$ cat src/rtl/vga_pkg.sv
// Shared VGA raster constants, colour width and scheduler FSM encoding.
package vga_pkg;

  localparam int unsigned H_ACTIVE_DEF = 800;
  localparam int unsigned V_ACTIVE_DEF = 600;
  localparam int unsigned RGB_W        = 12;

  localparam logic [2:0] BG_IDX = 3'd7;

  localparam logic [1:0] WAIT_VB = 2'd0;
  localparam logic [1:0] STEP    = 2'd1;
  localparam logic [1:0] HOLD    = 2'd2;

endpackage

$ cat src/rtl/sprite_prio_enc.sv
// Lowest-set-bit priority encoder: bit 0 wins; valid is low when no bit is set.
module sprite_prio_enc #(
  parameter int unsigned N = 4
) (
  input  logic [N-1:0] req,
  output logic [2:0]   idx,
  output logic         valid
);

  always_comb begin
    idx   = 3'd0;
    valid = 1'b0;
    // Scan high to low so the last hit recorded is the lowest index.
    for (int i = N - 1; i >= 0; i--) begin
      if (req[i]) begin
        idx   = 3'(i);
        valid = 1'b1;
      end
    end
  end

endmodule

$ cat src/rtl/sprite_scheduler.sv
// Frame step scheduler and fixed-priority sprite compositor for the VGA raster.
// Optional per-frame collision latch is built when SPRITE_COLLIDE_EN is defined.
module sprite_scheduler
  import vga_pkg::*;
#(
  parameter int unsigned NUM_SPR  = 4,
  parameter int unsigned H_ACTIVE = H_ACTIVE_DEF,
  parameter int unsigned V_ACTIVE = V_ACTIVE_DEF,
  parameter int unsigned STEP_DIV = 1
) (
  input  logic                     clk,
  input  logic                     reset,
  input  logic [10:0]              X,
  input  logic [10:0]              Y,
  input  logic [NUM_SPR-1:0]       sprYes,
  input  logic [RGB_W*NUM_SPR-1:0] sprRGB,
  input  logic [RGB_W-1:0]         bgRGB,
  input  logic                     pause,
  input  logic                     stepOnce,
  output logic                     step,
  output logic [3:0]               red,
  output logic [3:0]               green,
  output logic [3:0]               blue,
  output logic [2:0]               hitIdx,
  output logic [NUM_SPR-1:0]       collide,
  output logic [3:0]               frameCnt
);

  logic             active, vb_entry;
  logic [2:0]       win_idx;
  logic             win_valid;
  logic [RGB_W-1:0] win_rgb, rgb_d, rgb_q;
  logic [2:0]       hit_d, hit_q;
  logic [1:0]       state_d, state_q;
  logic [3:0]       cnt_d, cnt_q;
  logic             latch_d, latch_q, so_prev_q;

  assign active   = (X < 11'(H_ACTIVE)) && (Y < 11'(V_ACTIVE));
  assign vb_entry = (X == 11'd0) && (Y == 11'(V_ACTIVE));

  sprite_prio_enc #(
    .N (NUM_SPR)
  ) u_enc (
    .req   (sprYes),
    .idx   (win_idx),
    .valid (win_valid)
  );

  always_comb begin
    win_rgb = bgRGB;
    for (int i = 0; i < NUM_SPR; i++) begin
      if (win_idx == 3'(i)) win_rgb = sprRGB[RGB_W*i +: RGB_W];
    end
  end

  always_comb begin
    rgb_d = '0;
    hit_d = BG_IDX;
    if (active) begin
      if (win_valid) begin
        rgb_d = win_rgb;
        hit_d = win_idx;
      end else begin
        rgb_d = bgRGB;
      end
    end
  end

  always_comb begin
    state_d = state_q;
    cnt_d   = cnt_q;
    latch_d = latch_q;
    if (!pause) begin
      latch_d = 1'b0;
    end else if (stepOnce && !so_prev_q) begin
      latch_d = 1'b1;
    end
    case (state_q)
      WAIT_VB: begin
        if (vb_entry) begin
          // While paused the frame counter freezes; only a latched single-step fires.
          if (pause) begin
            if (latch_q) begin
              state_d = STEP;
              latch_d = 1'b0;
            end
          end else if ({1'b0, cnt_q} + 5'd1 == 5'(STEP_DIV)) begin
            state_d = STEP;
            cnt_d   = 4'd0;
          end else if (cnt_q != 4'hF) begin
            cnt_d = cnt_q + 4'd1;
          end
        end
      end
      STEP:    state_d = HOLD;
      HOLD:    if (Y < 11'(V_ACTIVE)) state_d = WAIT_VB;
      default: state_d = WAIT_VB;
    endcase
  end

  always_ff @(posedge clk or negedge reset) begin
    if (!reset) begin
      state_q   <= WAIT_VB;
      cnt_q     <= 4'd0;
      latch_q   <= 1'b0;
      so_prev_q <= 1'b0;
      rgb_q     <= '0;
      hit_q     <= BG_IDX;
    end else begin
      state_q   <= state_d;
      cnt_q     <= cnt_d;
      latch_q   <= latch_d;
      so_prev_q <= stepOnce;
      rgb_q     <= rgb_d;
      hit_q     <= hit_d;
    end
  end

  assign step              = (state_q == STEP);
  assign {red, green, blue} = rgb_q;
  assign hitIdx            = hit_q;
  assign frameCnt          = cnt_q;

`ifdef SPRITE_COLLIDE_EN
  logic [NUM_SPR-1:0] col_q;
  logic               multi;

  assign multi = |(sprYes & (sprYes - NUM_SPR'(1)));

  // Clearing on the step cycle takes priority and drops that cycle's hits.
  always_ff @(posedge clk or negedge reset) begin
    if (!reset) begin
      col_q <= '0;
    end else if (step) begin
      col_q <= '0;
    end else if (active && multi) begin
      col_q <= col_q | sprYes;
    end
  end

  assign collide = col_q;
`else
  assign collide = '0;
`endif

endmodule

$ cat config.mk
export PLATFORM = ihp-sg13g2
export DESIGN_NAME = sprite_scheduler
export DESIGN_NICKNAME = d
export VERILOG_FILES = /design/src/rtl/vga_pkg.sv /design/src/rtl/sprite_prio_enc.sv /design/src/rtl/sprite_scheduler.sv
export SDC_FILE = /design/constraint.sdc
export NUM_CORES = 1
export LEC_CHECK = 0
export BUFFER_PORTS_ARGS = -buffer_cell sg13g2_buf_2
export CORE_UTILIZATION = 43
export DETAILED_ROUTE_END_ITERATION = 16
export PLACE_DENSITY_LB_ADDON = 0.08
export SKIP_CTS_REPAIR_TIMING = 1
export SLEW_MARGIN = 0
export SYNTH_ARGS = -nofsm -noshare
export SYNTH_HDL_FRONTEND = slang
export SYNTH_SLANG_ARGS = --single-unit
$ cat constraint.sdc
create_clock -name clk -period 1.6 [get_ports clk]
set_input_delay 0.32 -clock clk [delete_from_list [all_inputs] [get_ports clk]]
set_output_delay 0.32 -clock clk [all_outputs]
set_load 0.05 [all_outputs]
==> flow_metrics.py <==
metrics = {
    "cells_and_area": {
        "drive_gt1_share_pct": 42.2,
        "fillers": 344,
        "num_antenna_cells": 0,
        "register_area_mm2": 0.00113,
        "layout.nets": 385,
        "area_growth_syn_to_layout_pct": 42.5,
        "fin_area_mm2": 0.00370,
        "multi_input_area_mm2": 0.00132,
    },
    "clock_network": {
        "cts_buffers": 5,
        "cts_tree": "done",
        "htreeDepth": 2,
        "cts_sinks": 23,
        "cts_root_buffer": "buf_4",
        "clk_path_buf_depth": 2,
        "clk_pin_slew_worst_paths_ns": 0.04,
        "clk_latency_ns": 0.19,
    },
    "die": {
        "fp.dieH_um": 113,
        "core_area_mm2": 0.00584,
        "start_util_pct": 44.4,
        "std_cell_rows": 20,
        "io-pin-count": 114,
        "fp.dieArea_mm2": 0.0127,
        "die_w_um": 113,
        "taps": 0,
    },
    "status": {
        "outcome": "finished clean",
    },
    "setup_path": {
        "crit_buf_inv": 3,
        "critPathMaxStageDelay_ns": 0.20,
        "crit_fanout": 8,
        "arrival_ns": 1.33,
        "crit_chain": "buf_2 -> a21o_1 -> a221oi_1 -> buf_1 -> and4_1 -> buf_1 -> a21o_1",
        "r2r_setup_slack_ns": 0.38,
        "r2r_cells": 5,
        "cp-end-kind": "register",
        "crit_family": "compound AO/OA/AOI/OAI gates",
        "slowest_stage": "and4_1",
        "critPathRequiredTime_ns": 1.67,
        "worstSetupPathType": "input pin to register",
        "crit_path_start_kind": "input pin",
        "rr_startpoint": "state_q[1]$_DFFE_PN0P_",
        "r2r-end": "frameCnt[1]$_DFFE_PN0P_",
    },
    "pwr": {
        "p_sw_w": 0.000218,
        "leakage_nw": 148,
        "p_sw_share_pct": 17.8,
        "pwr_density_cell_mw_per_mm2": 331,
        "p_int_w": 0.00101,
        "vdd_ir_drop_max_uv": 2070,
        "p_clk_share_pct": 18.7,
        "comb_power_share_pct": 16.0,
        "sequentialPowerShare_pct": 65.3,
    },
    "sta": {
        "finalHoldViolCount": 0,
        "period_share_pct": 79.0,
        "max_slew.worst_pin.slew_ns": 0.268,
        "setup-violations-final": 0,
        "slew-limit-headroom_pct": 89.3,
        "final-max-slew-violation-count": 0,
        "max_freq_ghz": 0.791,
        "fanout_violations": 0,
        "layout_setup_ws_ns": 0.336,
        "setup_tns_ns": 0,
        "whs_ns": 0.229,
        "finClkSkew_ns": 0.00125,
        "fin_crit_ns": 1.26,
        "rsz0062_at_grt": "false",
    },
    "synthesis": {
        "synth_cell_types": 25,
        "synth_area_mm2": 0.00259,
        "synth_warnings": 1,
        "ys_ff_latch": 23,
        "ys_top_cells_by_area": "dfrbpq_1, nor2_1, nor4_2",
        "yosysSeqAreaShare_pct": 43.4,
        "yosysTopAreaCell": "dfrbpq_1",
        "postSynthAreaPerCell_um2": 14.9,
        "syn_inst": 174,
        "post-synth-top-area-fraction_pct": 43.4,
        "synthFlopType": "dfrbpq_1",
    },
    "drt": {
        "route.detailed.drc": 0,
        "route.metal4.wl_um": 82,
        "drt_first_iter_violations": 69,
        "wire_per_inst_um": 23.4,
        "wl_metal2_um": 3570,
        "firstDrtPassIters": 4,
        "drt-total-wl_um": 6870,
        "num_vias": 1508,
        "vias_per_cell": 5.13,
        "drt.antenna.violating_nets": 0,
        "route.metal3.wl_um": 3220,
    },
    "global_route": {
        "antenna_found_initial": 0,
        "overflow": 0,
        "grt_max_degree": 9,
        "globalRouteTotalUtil_pct": 7.43,
        "grt_pass1_wl_um": 10300,
        "grt_pass1_vias": 1681,
    },
    "place": {
        "dp_slack_ns": 0.139,
        "place_area_mm2": 0.00362,
        "port_buffers": 109,
        "dp_hpwl_um": 6040,
        "gp_congestion": 0.583,
    },
    "job": {
        "maxCapViolations": 0,
    },
    "min_path": {
        "min_delay_worst_endpoint": "so_prev_q$_DFF_PN0_",
        "holdCritStartpoint": "stepOnce",
        "worstHoldPathType": "input pin to register",
        "hold_depth": 1,
    },
}
[registers in the layout (all words and copies together) (netlist names)]
name and cells:
rgb_q 12, latch_q 1, hitIdx 3, frameCnt 4, state_q 2, so_prev_q 1
[worst reg2reg max path, stage delays in order (launching register included)]
cell and delay [ns]:
dfrbpq_1 0.20, nor4_1 0.14, and4_1 0.19, nand4_1 0.24
nor3_1 0.16, mux2_1 0.19
[per-stage QoR]
stage	power [W]	utilization (%)	instances
after detailed placement	0.00100	62.0	288
after floorplan	0.000898	-	177
after global routing	0.00127	63.3	294
after CTS	0.00123	63.3	294
final	0.00122	63.3	294
after global placement	0.00100	62.0	288
[cells in the final DEF (no fill, tap or decap)]
cell      Yosys  routed
buf_2         0     109
a21o_1       13      13
a22oi_1       1       1
inv_1        11      12
buf_1         9      11
and4_1        2       2
a221oi_1      2       2
nor2_1       32      32
nor4_1        7       7
and2_1        1       1
nor4_2        8       8
a21oi_1       6       6
or2_1        13      13
dfrbpq_1     23      23
tielo         1       4
nor3_1        6       6
o21ai_1      14      14
nor3_2        1       1
buf_4         1       6
nand3_1       6       6
or3_1         2       2
nand2_1       6       6
nand2b_1      4       4
nor2b_1       2       2
nand4_1       1       1
mux2_1        2       2
[cell usage after synthesis, types with 2 or more instances]
master    number
nor2b_1        2
inv_1         11
and4_1         2
mux2_1         2
dfrbpq_1      23
or3_1          2
a21o_1        13
nor2_1        32
buf_1          9
a21oi_1        6
nor4_1         7
nor3_1         6
nor4_2         8
nand3_1        6
or2_1         13
nand2b_1       4
nand2_1        6
a221oi_1       2
o21ai_1       14
[cell families (layout without fill, tap and decap cells)]
family | count (synthesis) | count (layout) | share of synthesized area, %
compound gates | 36 | 36 | 14.9
buf+inv | 21 | 138 | 5.38
flops | 23 | 23 | 43.4
mux | 2 | 2 | 1.40
other cells | 1 | 4 | 0.280
simple gates | 91 | 91 | 34.6
[power groups by stage]
stage / logic (W) / clock network, W / registers (W)
2_1_floorplan: 0.0000707 / 0 / 0.000827
3_3_place_gp: 0.000194 / 0 / 0.000808
3_5_place_dp: 0.000195 / 0 / 0.000808
4_1_cts: 0.000196 / 0.000234 / 0.000799
5_1_grt: 0.000214 / 0.000258 / 0.000799
6_report: 0.000196 / 0.000229 / 0.000799
[layout make-up]
class	count	share of cell area, %
Multi-Input combinational cell	129	35.7
Sequential cell	23	30.5
Timing Repair Buffer	121	29.3
Clock buffer	5	1.96
Inverter	11	1.62
Tie cell	4	0.785
Clock inverter	1	0.147
[metal layers]
metal | part of all wire [%] | GRT usage (%) | vias up
Metal1 | - | - | 856
Metal2 | 52 | 17.4 | 644
Metal3 | 47 | 12.8 | 8
Metal4 | 1.2 | 0 | 0
Metal5 | 0 | 0 | -
[how the worst max path moves through the flow]
stage	startpoint	cells after the start	to	slack, ns
floorplan	X[8]	5	frameCnt[1]$_DFFE_PN0P_	0.27
global placement	sprYes[3]	8	rgb_q[4]$_DFF_PN0_	0.12
detailed placement	sprYes[3]	8	rgb_q[8]$_DFF_PN0_	0.14
CTS	sprYes[3]	8	rgb_q[8]$_DFF_PN0_	0.34
global route	sprYes[3]	8	rgb_q[4]$_DFF_PN0_	0.25
finish	Y[3]	7	rgb_q[8]$_DFF_PN0_	0.34
(Power assumes the default switching activity.)
